==> src/rtl/chess_cursor_ctrl_pkg.sv <==
// Shared types and constants for the chess cursor, move-validation and display blocks.
// Latency: n/a (types and constants only).
// Backpressure: n/a.
//
// Contents: coordinate type, direction enum, board default size, button indices.
package chess_pkg;

  // Default board edge length (files and ranks).
  localparam int BOARD_SIZE_DEFAULT = 8;

  // Coordinate width used by the default 8x8 board.
  localparam int COORD_W_DEFAULT = 3;

  typedef logic [COORD_W_DEFAULT-1:0] coord_t;

  // Direction buttons. The encoding doubles as the index into the per-button
  // press vector in the cursor controller.
  typedef enum logic [1:0] {
    DIR_UP    = 2'd0,
    DIR_DOWN  = 2'd1,
    DIR_LEFT  = 2'd2,
    DIR_RIGHT = 2'd3
  } dir_e;

  // Four direction buttons plus select; select sits after the directions.
  localparam int NUM_BTN = 5;
  localparam int BTN_SEL = 4;

endpackage

==> src/rtl/chess_cursor_ctrl_if.sv <==
// Button inputs and cursor/select outputs of the board cursor controller.
// Latency: n/a (wiring only).
// Backpressure: none; all signals are free-running levels or one-cycle strobes.
//
// Signals: btn_up/down/left/right/select (raw, active-high), cursor_x/y,
//          move_pulse, select_pulse, sel_x/y.
// Modports: master = board side (drives buttons, observes cursor),
//           slave  = cursor controller.
interface chess_cursor_ctrl_if #(
  parameter int COORD_W = 3
);
  logic               btn_up;
  logic               btn_down;
  logic               btn_right;
  logic               btn_left;
  logic               btn_select;
  logic [COORD_W-1:0] cursor_x;
  logic [COORD_W-1:0] cursor_y;
  logic               move_pulse;
  logic               select_pulse;
  logic [COORD_W-1:0] sel_x;
  logic [COORD_W-1:0] sel_y;

  modport master (
    output btn_up, btn_down, btn_right, btn_left, btn_select,
    input  cursor_x, cursor_y, move_pulse, select_pulse, sel_x, sel_y
  );

  modport slave (
    input  btn_up, btn_down, btn_right, btn_left, btn_select,
    output cursor_x, cursor_y, move_pulse, select_pulse, sel_x, sel_y
  );
endinterface

==> src/rtl/chess_cursor_ctrl_button_debounce.sv <==
// Button conditioner: 2-FF synchroniser, debounce counter, rising-edge press pulse.
// Latency: press_pulse high DEBOUNCE_CYCLES+2 cycles after the first sampling edge of a steady press.
// Backpressure: none; a press is a one-cycle strobe and is never held or queued.
//
// Ports: clk, reset_n (async active-low), btn_raw (asynchronous, active-high),
//        press_pulse (one-cycle strobe on an accepted press).
// Optional: CHESS_CURSOR_AUTOREPEAT_EN adds HOLD_CYCLES / REPEAT_CYCLES / REPEAT_EN
//           and emits repeat strobes while the debounced level stays high.
module button_debounce #(
  parameter int DEBOUNCE_CYCLES = 500000
`ifdef CHESS_CURSOR_AUTOREPEAT_EN
  ,
  parameter int HOLD_CYCLES     = 25000000,
  parameter int REPEAT_CYCLES   = 5000000,
  parameter bit REPEAT_EN       = 1'b1
`endif
) (
  input  logic clk,
  input  logic reset_n,
  input  logic btn_raw,
  output logic press_pulse
);

  // Counter only ever holds 0..DEBOUNCE_CYCLES-1; keep at least one bit.
  localparam int CNT_W = (DEBOUNCE_CYCLES > 1) ? $clog2(DEBOUNCE_CYCLES) : 1;
  localparam logic [CNT_W-1:0] CNT_LAST = CNT_W'(DEBOUNCE_CYCLES - 1);

  logic [1:0]       sync_q, sync_d;
  logic             stable_q, stable_d;
  logic             stable_prev_q, stable_prev_d;
  logic [CNT_W-1:0] cnt_q, cnt_d;
  logic             rise;

  always_comb begin
    sync_d        = {sync_q[0], btn_raw};
    stable_d      = stable_q;
    stable_prev_d = stable_q;
    cnt_d         = '0;
    // Count only while the synchronised level disagrees with the accepted
    // level; any agreement (a glitch ending) restarts the count from zero.
    if (sync_q[1] != stable_q) begin
      if (cnt_q == CNT_LAST) begin
        stable_d = ~stable_q;
      end else begin
        cnt_d = cnt_q + 1'b1;
      end
    end
  end

  // Release edges are deliberately ignored.
  assign rise = stable_q & ~stable_prev_q;

  always_ff @(posedge clk or negedge reset_n) begin
    if (!reset_n) begin
      sync_q        <= '0;
      stable_q      <= 1'b0;
      stable_prev_q <= 1'b0;
      cnt_q         <= '0;
    end else begin
      sync_q        <= sync_d;
      stable_q      <= stable_d;
      stable_prev_q <= stable_prev_d;
      cnt_q         <= cnt_d;
    end
  end

`ifdef CHESS_CURSOR_AUTOREPEAT_EN
  // rpt_cnt_q counts cycles since the last press or repeat strobe; rpt_phase_q
  // selects the long initial hold (0) or the shorter repeat interval (1).
  logic [31:0] rpt_cnt_q, rpt_cnt_d;
  logic        rpt_phase_q, rpt_phase_d;
  logic        rpt_fire;
  logic [31:0] rpt_limit;

  always_comb begin
    rpt_cnt_d   = rpt_cnt_q;
    rpt_phase_d = rpt_phase_q;
    rpt_fire    = 1'b0;
    rpt_limit   = rpt_phase_q ? 32'(REPEAT_CYCLES) : 32'(HOLD_CYCLES);
    if (!REPEAT_EN || !stable_q) begin
      // Released (or repeat disabled): drop any pending repeat at once.
      rpt_cnt_d   = '0;
      rpt_phase_d = 1'b0;
    end else if (rise) begin
      rpt_cnt_d   = 32'd1;
      rpt_phase_d = 1'b0;
    end else if (rpt_cnt_q == rpt_limit) begin
      rpt_fire    = 1'b1;
      rpt_cnt_d   = 32'd1;
      rpt_phase_d = 1'b1;
    end else begin
      rpt_cnt_d   = rpt_cnt_q + 32'd1;
    end
  end

  always_ff @(posedge clk or negedge reset_n) begin
    if (!reset_n) begin
      rpt_cnt_q   <= '0;
      rpt_phase_q <= 1'b0;
    end else begin
      rpt_cnt_q   <= rpt_cnt_d;
      rpt_phase_q <= rpt_phase_d;
    end
  end

  assign press_pulse = rise | rpt_fire;
`else
  assign press_pulse = rise;
`endif

endmodule

==> src/rtl/chess_cursor_ctrl.sv <==
// Board-selection cursor: debounced direction/select buttons move an (x,y) cursor and latch it on select.
// Latency: cursor/select outputs update DEBOUNCE_CYCLES+3 cycles after the first sampling edge of a steady press.
// Backpressure: none; move_pulse/select_pulse are one-cycle strobes, downstream must take them when they appear.
//
// Ports: clk, reset_n (async active-low), bus (chess_cursor_ctrl_if.slave):
//        btn_* raw buttons in; cursor_x/y, move_pulse, select_pulse, sel_x/y out.
// Optional: CHESS_CURSOR_AUTOREPEAT_EN adds HOLD_CYCLES / REPEAT_CYCLES and
//           auto-repeat on the four direction buttons (never on select).
// Parameter constraints: BOARD_W,BOARD_H >= 2; 2**COORD_W >= max(BOARD_W,BOARD_H);
//                        DEBOUNCE_CYCLES >= 1.
module chess_cursor_ctrl
  import chess_pkg::*;
#(
  parameter int BOARD_W         = BOARD_SIZE_DEFAULT,
  parameter int BOARD_H         = BOARD_SIZE_DEFAULT,
  parameter int COORD_W         = 3,
  parameter int DEBOUNCE_CYCLES = 500000,
  parameter int WRAP            = 1
`ifdef CHESS_CURSOR_AUTOREPEAT_EN
  ,
  parameter int HOLD_CYCLES     = 25000000,
  parameter int REPEAT_CYCLES   = 5000000
`endif
) (
  input  logic                clk,
  input  logic                reset_n,
  chess_cursor_ctrl_if.slave  bus
);

  // One extra bit so +1 at the top edge never relies on natural overflow;
  // edges are detected by explicit compare, so any board size works.
  typedef logic [COORD_W:0] ext_t;
  localparam ext_t X_MAX = ext_t'(BOARD_W - 1);
  localparam ext_t Y_MAX = ext_t'(BOARD_H - 1);

  logic [NUM_BTN-1:0] btn_raw;
  logic [NUM_BTN-1:0] press;

  assign btn_raw[int'(DIR_UP)]    = bus.btn_up;
  assign btn_raw[int'(DIR_DOWN)]  = bus.btn_down;
  assign btn_raw[int'(DIR_LEFT)]  = bus.btn_left;
  assign btn_raw[int'(DIR_RIGHT)] = bus.btn_right;
  assign btn_raw[BTN_SEL]         = bus.btn_select;

  for (genvar i = 0; i < NUM_BTN; i++) begin : g_btn
    button_debounce #(
      .DEBOUNCE_CYCLES (DEBOUNCE_CYCLES)
`ifdef CHESS_CURSOR_AUTOREPEAT_EN
      ,
      .HOLD_CYCLES     (HOLD_CYCLES),
      .REPEAT_CYCLES   (REPEAT_CYCLES),
      .REPEAT_EN       (i != BTN_SEL)
`endif
    ) u_debounce (
      .clk         (clk),
      .reset_n     (reset_n),
      .btn_raw     (btn_raw[i]),
      .press_pulse (press[i])
    );
  end

  logic [COORD_W-1:0] cur_x_q, cur_x_d;
  logic [COORD_W-1:0] cur_y_q, cur_y_d;
  logic [COORD_W-1:0] sel_x_q, sel_x_d;
  logic [COORD_W-1:0] sel_y_q, sel_y_d;
  logic               move_pulse_q, move_pulse_d;
  logic               select_pulse_q, select_pulse_d;

  logic p_up, p_down, p_left, p_right, p_sel;
  ext_t x_ext, y_ext, x_nxt, y_nxt;

  assign p_up    = press[int'(DIR_UP)];
  assign p_down  = press[int'(DIR_DOWN)];
  assign p_left  = press[int'(DIR_LEFT)];
  assign p_right = press[int'(DIR_RIGHT)];
  assign p_sel   = press[BTN_SEL];

  assign x_ext = {1'b0, cur_x_q};
  assign y_ext = {1'b0, cur_y_q};

  always_comb begin
    x_nxt = x_ext;
    y_nxt = y_ext;

    // Opposing presses in the same cycle cancel on that axis only.
    if (p_right && !p_left) begin
      if (x_ext == X_MAX) x_nxt = (WRAP != 0) ? ext_t'(0) : x_ext;
      else                x_nxt = x_ext + ext_t'(1);
    end else if (p_left && !p_right) begin
      if (x_ext == ext_t'(0)) x_nxt = (WRAP != 0) ? X_MAX : x_ext;
      else                    x_nxt = x_ext - ext_t'(1);
    end

    if (p_up && !p_down) begin
      if (y_ext == Y_MAX) y_nxt = (WRAP != 0) ? ext_t'(0) : y_ext;
      else                y_nxt = y_ext + ext_t'(1);
    end else if (p_down && !p_up) begin
      if (y_ext == ext_t'(0)) y_nxt = (WRAP != 0) ? Y_MAX : y_ext;
      else                    y_nxt = y_ext - ext_t'(1);
    end

    cur_x_d = x_nxt[COORD_W-1:0];
    cur_y_d = y_nxt[COORD_W-1:0];

    // Strobe only on a real change: saturated or cancelled moves are silent.
    move_pulse_d = (cur_x_d != cur_x_q) || (cur_y_d != cur_y_q);

    // Select captures the cursor as it was before any simultaneous move.
    select_pulse_d = p_sel;
    sel_x_d        = p_sel ? cur_x_q : sel_x_q;
    sel_y_d        = p_sel ? cur_y_q : sel_y_q;
  end

  always_ff @(posedge clk or negedge reset_n) begin
    if (!reset_n) begin
      cur_x_q        <= '0;
      cur_y_q        <= '0;
      sel_x_q        <= '0;
      sel_y_q        <= '0;
      move_pulse_q   <= 1'b0;
      select_pulse_q <= 1'b0;
    end else begin
      cur_x_q        <= cur_x_d;
      cur_y_q        <= cur_y_d;
      sel_x_q        <= sel_x_d;
      sel_y_q        <= sel_y_d;
      move_pulse_q   <= move_pulse_d;
      select_pulse_q <= select_pulse_d;
    end
  end

  assign bus.cursor_x     = cur_x_q;
  assign bus.cursor_y     = cur_y_q;
  assign bus.sel_x        = sel_x_q;
  assign bus.sel_y        = sel_y_q;
  assign bus.move_pulse   = move_pulse_q;
  assign bus.select_pulse = select_pulse_q;

endmodule

==> src/flat_wrapper.sv <==
// flat-port wrapper written by rule: the top's interface ports become plain ports
module chess_cursor_ctrl_flat import chess_pkg::*;
#(
  parameter int BOARD_W         = BOARD_SIZE_DEFAULT,
  parameter int BOARD_H         = BOARD_SIZE_DEFAULT,
  parameter int COORD_W         = 3,
  parameter int DEBOUNCE_CYCLES = 500000,
  parameter int WRAP            = 1

)
  (clk, reset_n, bus_btn_up, bus_btn_down, bus_btn_right, bus_btn_left, bus_btn_select, bus_cursor_x, bus_cursor_y, bus_move_pulse, bus_select_pulse, bus_sel_x, bus_sel_y);
  chess_cursor_ctrl_if #(.COORD_W(COORD_W)) bus_i ();
  input  logic clk;
  input  logic reset_n;
  input wire logic [$bits(bus_i.btn_up)-1:0] bus_btn_up;
  input wire logic [$bits(bus_i.btn_down)-1:0] bus_btn_down;
  input wire logic [$bits(bus_i.btn_right)-1:0] bus_btn_right;
  input wire logic [$bits(bus_i.btn_left)-1:0] bus_btn_left;
  input wire logic [$bits(bus_i.btn_select)-1:0] bus_btn_select;
  output wire logic [$bits(bus_i.cursor_x)-1:0] bus_cursor_x;
  output wire logic [$bits(bus_i.cursor_y)-1:0] bus_cursor_y;
  output wire logic [$bits(bus_i.move_pulse)-1:0] bus_move_pulse;
  output wire logic [$bits(bus_i.select_pulse)-1:0] bus_select_pulse;
  output wire logic [$bits(bus_i.sel_x)-1:0] bus_sel_x;
  output wire logic [$bits(bus_i.sel_y)-1:0] bus_sel_y;
  assign bus_i.btn_up = bus_btn_up;
  assign bus_i.btn_down = bus_btn_down;
  assign bus_i.btn_right = bus_btn_right;
  assign bus_i.btn_left = bus_btn_left;
  assign bus_i.btn_select = bus_btn_select;
  assign bus_cursor_x = bus_i.cursor_x;
  assign bus_cursor_y = bus_i.cursor_y;
  assign bus_move_pulse = bus_i.move_pulse;
  assign bus_select_pulse = bus_i.select_pulse;
  assign bus_sel_x = bus_i.sel_x;
  assign bus_sel_y = bus_i.sel_y;
  chess_cursor_ctrl #(.BOARD_W(BOARD_W), .BOARD_H(BOARD_H), .COORD_W(COORD_W), .DEBOUNCE_CYCLES(DEBOUNCE_CYCLES), .WRAP(WRAP)) u_core (.clk(clk), .reset_n(reset_n), .bus(bus_i));
endmodule
==> config.mk <==
export PLATFORM = ihp-sg13g2
export DESIGN_NAME = chess_cursor_ctrl_flat
export DESIGN_NICKNAME = d
export VERILOG_FILES = /design/src/rtl/chess_cursor_ctrl_pkg.sv /design/src/rtl/chess_cursor_ctrl_if.sv /design/src/rtl/chess_cursor_ctrl_button_debounce.sv /design/src/rtl/chess_cursor_ctrl.sv /design/src/flat_wrapper.sv
export SDC_FILE = /design/constraint.sdc
export NUM_CORES = 1
export LEC_CHECK = 0
export ABC_CLOCK_PERIOD_IN_PS = 1000
export BUFFER_PORTS_ARGS = -buffer_cell sg13g2_buf_2
export CAP_MARGIN = 5
export CORE_UTILIZATION = 55
export CTS_BUF_LIST = sg13g2_buf_16
export CTS_CLUSTER_DIAMETER = 200
export DETAILED_ROUTE_END_ITERATION = 6
export GPL_TIMING_DRIVEN = 0
export PLACE_DENSITY = 0.78
export SKIP_CTS_REPAIR_TIMING = 1
export SLEW_MARGIN = 20
export SYNTH_ARGS = -nofsm -noshare
export SYNTH_HDL_FRONTEND = slang
export SYNTH_HIERARCHICAL = 1
export SYNTH_SLANG_ARGS = --single-unit
==> constraint.sdc <==
create_clock -name clk -period 1 [get_ports clk]
set_input_delay 0.2 -clock clk [delete_from_list [all_inputs] [get_ports clk]]
set_output_delay 0.2 -clock clk [all_outputs]
set_load 0.005 [all_outputs]
==> results.toml, run 1 <==
[logic_synthesis]
syn_nets = 584
ys_ff_latch = 129
syn_area_sq_mm = 0.0110
yosys_warnings = 9
ys_types = 26
synthTopCellsByArea = "dfrbpq_1 (58%), xnor2_1 (8.7%), nor2_1 (6.7%), nand4_1 (3.0%), xor2_1 (2.9%)"
yosysSeqAreaShare_pct = 57.6
yosys.area.top_type = "dfrbpq_1"
yosysTopAreaCellShare_pct = 57.6
syn_inst = 577
ys.flop_type = "dfrbpq_1"
syn_area_per_cell_sq_um = 19.0

[clock_network]
path_clk_slew_ps = 20
numCtsBuffers = 49
clkLatencyLatePin_ps = 280
h-tree-depth = 5
clock-root-buffer = "buf_16"
cts_tree = "built"
clockBufferDepth = 3
cts.sinks = 129

[drt]
drcViolationCount = 0
drt.antenna.violating_nets = 0
route.metal3.wl_um = 8400
drtPass1Iterations = 4
wl_metal2_um = 14100
wirelength_um = 24100
top_layer_used = "Metal5"
num_vias = 5524
wl_metal4_um = 1560
via_per_inst = 6.70
drt_iter0_markers = 389
wire_per_inst_um = 29.2

[floorplan]
ios = 21
die_area_sq_mm = 0.0311
core_sq_mm = 0.0197
rows = 37
die_x_um = 176
taps = 0
start_util_pct = 55.8
die_h_um = 176

[timing]
fanout_violations = 1
rsz0062_at_grt = "yes"
fin_crit_ps = 1150
worst_slack_ps = -154
setup_violations = 53
worst_pin_slew_ps = 271
period_share_pct = 115
fmax_ghz = 0.867
skew_ps = 5.70
slew-limit-headroom_pct = 89.2
timing_max_transition_violations_final = 0
finalHoldViolCount = 0

[run_status]
violations = "max-fanout violations, negative setup slack"
status = "complete, but fails checks"

[cells_and_area]
nets = 833
postLayoutCellArea_sq_mm = 0.0156
filler_cell_count = 639
insertedDiodeCount = 0
drive_gt1_share_pct = 29.0
area.growth.synth_to_final_pct = 42.0
fin_cells = 825

[setup_path]
cp_top_family = "simple AND/OR/NAND/NOR gates"
cp_num_buf_inv = 2
slowest_delay_ps = 190
end_kind = "flop"
cpMaxStageDelayCell = "dfrbpq_2"
crit_path_start_kind = "flop"
required_ps = 1170
crit_chain = "buf_1 > nor4_2 > nand4_1 > o21ai_1 > buf_4 > nor2_1"
critPathKind = "flop to flop"
worstPathMaxFanout = 7
cp.arrival_ps = 1320

[global_routing]
grt_pass1_wl_um = 28800
antenna_found_initial = 0
grt_max_degree = 17
overflow = 0
grt_pass1_vias = 4513
track_usage_pct = 7.88

[power]
p_leak_nw = 413
ir_worst_vdd_v = 0.0107
p_per_area_mw_per_mm2 = 1080

[placed_design]
dp_cells = 634
place_worst_setup_slack_ps = -299
portBuffers = 20
gp_congestion = 0.460
placed_area_sq_mm = 0.0114
hpwl_um = 11500

[min_path]
hp-class = "input pin to flop"

[run]
maxCapViolCount = 0
placed cells by master (no fill, tap or decap), drive strengths merged:
cell / count
inv: 21
buf: 260
nor2b: 24
or4: 5
nand3b: 5
dfrbpq: 129
and4: 5
nand2: 31
and2: 2
nor2: 102
o21ai: 15
a21oi: 10
xor2: 22
dlygate4sd3: 3
and3: 5
a22oi: 2
nor3: 15
xnor2: 66
nand4: 30
nor4: 30
or3: 5
mux2: 18
nand3: 20
worst register-to-register path: stages (launching register included):
cell	delay [ps]
dfrbpq_2	190
buf_1	80
nor4_2	160
nand4_1	180
o21ai_1	180
buf_4	180
nor2_1	60
layer usage:
| metal | up-vias | global-route usage (%) |
|---|---|---|
| Metal1 | 2584 | - |
| Metal2 | 2657 | 22.0 |
| Metal3 | 279 | 10.7 |
| Metal4 | 4 | 0.233 |
| Metal5 | - | 0 |
synthesized netlist by cell type, types with 6 or more instances:
library cell    n
mux2_1         17
nor3_1         15
nand3_1        20
o21ai_1        15
buf_2           6
dfrbpq_1      129
nor2b_1        22
nor2_1        102
nand2_1        31
xnor2_1        66
nand4_1        30
buf_1          10
xor2_1         22
nor4_1         25
inv_1          20
a21oi_1        10
area by class of cell:
cell class | instances | area, sq um | share of cell area [%]
timing repair buffer | 198 | 1880 | 12.1
clock buffer | 49 | 2220 | 14.3
sequential | 129 | 6430 | 41.2
inverter | 20 | 109 | 0.698
multi-input combinational | 412 | 4810 | 30.9
clock inverter | 1 | 5.44 | 0.0349
buffer | 16 | 136 | 0.873
sequential cells by signal, summed over array words and instances (netlist names):
name	cells
u_core/bus.move_pulse	1
u_core/g_btn.u_debounce/stable_prev_q	5
u_core/bus.select_pulse	1
u_core/g_btn.u_debounce/stable_prev_d	5
u_core/g_btn.u_debounce/sync_q	10
u_core/bus.cursor_x	3
u_core/g_btn.u_debounce/cnt_q	95
u_core/bus.sel_x	3
u_core/bus.sel_y	3
u_core/bus.cursor_y	3
final timing paths:
path / start / to / slack (ps) / cells past startpoint
max in group asynchronous: reset_n / u_core/g_btn[2].u_debounce/cnt_q[14] / 90 / 5
worst min-delay path: bus_btn_down / u_core/g_btn[1].u_debounce/sync_q[0] / 10 / 1
worst max register to register: u_core/g_btn[4].u_debounce/cnt_q[5] / u_core/g_btn[4].u_debounce/cnt_q[5] / -150 / 6
min in group asynchronous: reset_n / u_core/g_btn[4].u_debounce/cnt_q[8] / 290 / 2
worst max-delay path: u_core/g_btn[4].u_debounce/cnt_q[5] / u_core/g_btn[4].u_debounce/cnt_q[5] / -150 / 6
worst min register to register: u_core/g_btn[3].u_debounce/sync_q[0] / u_core/g_btn[3].u_debounce/sync_q[1] / 190 / 0
power breakdown:
group / switching, mW / internal [mW] / total (mW)
clock network: 2.35 / 7.08 / 9.43
registers: 0.0397 / 7.08 / 7.12
logic: 0.181 / 0.0987 / 0.279
total: 2.57 / 14.3 / 16.8
logic make-up (layout without fill, tap and decap cells):
kind of cell / after synthesis / in the layout / synth area share, %
AO/OA/AOI/OAI: 27 / 27 / 2.26
XOR/XNOR: 88 / 88 / 11.6
buffers and inverters: 36 / 284 / 2.15
flip-flops: 129 / 129 / 57.6
multiplexers: 18 / 18 / 2.99
AND/OR/NAND/NOR: 279 / 279 / 23.4
through the flow:
step                util [%]  power, mW  hold WS [ps]  setup TNS [ps]
floorplan                  -       7.21           184               0
global placement        56.7       7.32           185         -125490
detailed placement      58.1       7.34           185          -16200
CTS                     69.4       16.7         -7.33           -9920
global route            79.3       17.2         -7.03           -8770
finish                  79.3       16.8          10.1           -4510
No activity file was read; power rests on OpenSTA's default activity.
==> run 2: changes to the inputs <==
CORE_UTILIZATION = 41   (was 55)
PLACE_DENSITY = not set   (was 0.78)
==> results.toml, run 2 (synthesized netlist as in run 1, its figures left out) <==
[setup_path]
cp.arrival_ps = 1280
crit_path_start_kind = "flop"
timing.rr.start = "u_core/g_btn[4].u_debounce/cnt_q[0]"
crit_start = "u_core/g_btn[4].u_debounce/cnt_q[0]"
worstPathMaxFanout = 6
cpMaxStageDelayCell = "or4_1"
cp-endpoint = "u_core/g_btn[4].u_debounce/cnt_q[17]"
r2r_cells = 6
end_kind = "flop"
crit_chain = "nand4_1 > buf_2 > buf_8 > or4_1 > or3_1 > a21oi_1"
slowest_delay_ps = 230
rrSetupSlack_ps = -120
critPathKind = "flop to flop"
worstReg2RegEnd = "u_core/g_btn[4].u_debounce/cnt_q[17]"
required_ps = 1160

[clock_network]
h-tree-depth = 5
clkLatencyLatePin_ps = 280
numCtsBuffers = 49
path_clk_slew_ps = 20
clock-root-buffer = "buf_16"
cts_tree = "built"
cts.sinks = 129
clockBufferDepth = 3

[timing]
slew-limit-headroom_pct = 90.4
timing_max_transition_violations_final = 0
finalHoldViolCount = 0
fmax_ghz = 0.889
period_share_pct = 112
fin_crit_ps = 1120
setup_violations = 48
timing.setup.tns_ps = -2970
worst_pin_slew_ps = 242
skew_ps = 6.31
fanout_violations = 1
rsz0062_at_grt = "yes"
worst_slack_ps = -125

[cells_and_area]
nets = 824
final_common_cell = "buf_1"
filler_cell_count = 1212
insertedDiodeCount = 0
area.growth.synth_to_final_pct = 41.0
top_regs = "u_core/g_btn.u_debounce/cnt_q: 95 flops, u_core/g_btn.u_debounce/sync_q: 10 flops"
drive_gt1_share_pct = 28.6
final-seq-area_sq_mm = 0.00641
top_register = "u_core/g_btn.u_debounce/cnt_q"
final_cell_mix = "buf_1 (129), nor2_1 (83), dfrbpq_1 (78), xnor2_1 (66), dfrbpq_2 (51)"
utilization_pct = 59.8
multiInputGateArea_sq_mm = 0.00479
largest_reg_flops = 95

[min_path]
hp-class = "flop to flop"

[power]
clkPwrFrac_pct = 55.8
power_mw = 16.8
ir_worst_vdd_v = 0.0219
p_per_area_mw_per_mm2 = 1080
p_sw_mw = 2.47
p_leak_nw = 794
p_int_mw = 14.3
seq_power_share_pct = 42.4
swShare_pct = 14.7
pwr-share-comb_pct = 1.8

[global_routing]
track_usage_pct = 5.85
grt_pass1_wl_um = 27500
grt_pass1_vias = 4469
antenna_found_initial = 0
grt_max_degree = 17
overflow = 0

[floorplan]
die_h_um = 199
core_sq_mm = 0.0259
die_x_um = 199
taps = 0
start_util_pct = 42.4
ios = 21
rows = 42
die_area_sq_mm = 0.0395

[run_status]
status = "complete, but fails checks"
violations = "max-fanout violations, negative setup slack"

[run]
maxCapViolCount = 0

[placed_design]
portBuffers = 20
gp_congestion = 0.448
hpwl_um = 11300

[drt]
route.metal3.wl_um = 7380
wl_metal2_um = 11300
via_per_inst = 6.05
wire_per_inst_um = 23.8
wl_metal4_um = 739
drtPass1Iterations = 4
drcViolationCount = 0
top_layer_used = "Metal5"
drt.antenna.violating_nets = 0
wirelength_um = 19500
num_vias = 4939
drt_iter0_markers = 292
==> run 2: cell types whose count changed in the layout (fill, tap and decap cells not counted), moves of 2 or more <==
cell,before,now
dfrbpq_1,70,78
dlygate4sd3_1,3,5
a21oi_2,4,1
nor3_1,5,7
dfrbpq_2,59,51
buf_4,12,10
a21oi_1,6,9
buf_2,38,45
buf_1,145,129
nor3_2,10,8
==> run 2: stage by stage <==
stage	instance area (sq um)	hold WS [ps]	setup slack, ps	instances
after global routing	15500	198	-194	816
after floorplan	11000	184	8.20	577
final	15500	191	-125	816
after global placement	11200	187	-1020	597
after CTS	13700	-14.2	-275	686
after detailed placement	11400	186	-313	636
==> run 2: power by group through the flow <==
stage	combinational, mW	clock, mW	sequential, mW
finish	0.299	9.35	7.12
floorplan	0.0712	0	7.14
detailed placement	0.191	0	7.15
global route	0.332	9.70	7.12
CTS	0.193	9.42	7.11
global placement	0.157	0	7.16
==> run 2: critical path: cells and delay by family (launching register included) <==
kind	cells	cell delay (ps)
flip-flops	1	200
AO/OA/AOI/OAI	1	70
AND/OR/NAND/NOR	3	530
buffers and inverters	2	200
==> run 2: how the worst min path moves through the flow <==
stage,from,end,slack [ps],cells after the start
floorplan,u_core/g_btn[0].u_debounce/sync_q[0],u_core/g_btn[0].u_debounce/sync_q[1],180,0
global route,u_core/g_btn[1].u_debounce/sync_q[0],u_core/g_btn[1].u_debounce/sync_q[1],200,0
finish,u_core/g_btn[1].u_debounce/sync_q[0],u_core/g_btn[1].u_debounce/sync_q[1],190,0
CTS,bus_btn_select,u_core/g_btn[4].u_debounce/sync_q[0],-10,1
global placement,u_core/g_btn[3].u_debounce/sync_q[0],u_core/g_btn[3].u_debounce/sync_q[1],190,0
detailed placement,u_core/g_btn[4].u_debounce/sync_q[0],u_core/g_btn[4].u_debounce/sync_q[1],190,0
==> run 2: area by class of cell <==
cell class | count | share of cell area (%)
clock inverter | 1 | 0.0352
buffer | 16 | 0.867
clock buffer | 49 | 14.4
inverter | 20 | 0.703
multi-input combinational | 412 | 30.9
timing repair buffer | 189 | 11.7
sequential | 129 | 41.4
==> run 2: routing by layer <==
metal | up-vias | GRT usage, %
Metal1 | 2570 | -
Metal2 | 2240 | 15.3
Metal3 | 127 | 8.80
Metal4 | 2 | 0
Metal5 | - | 0
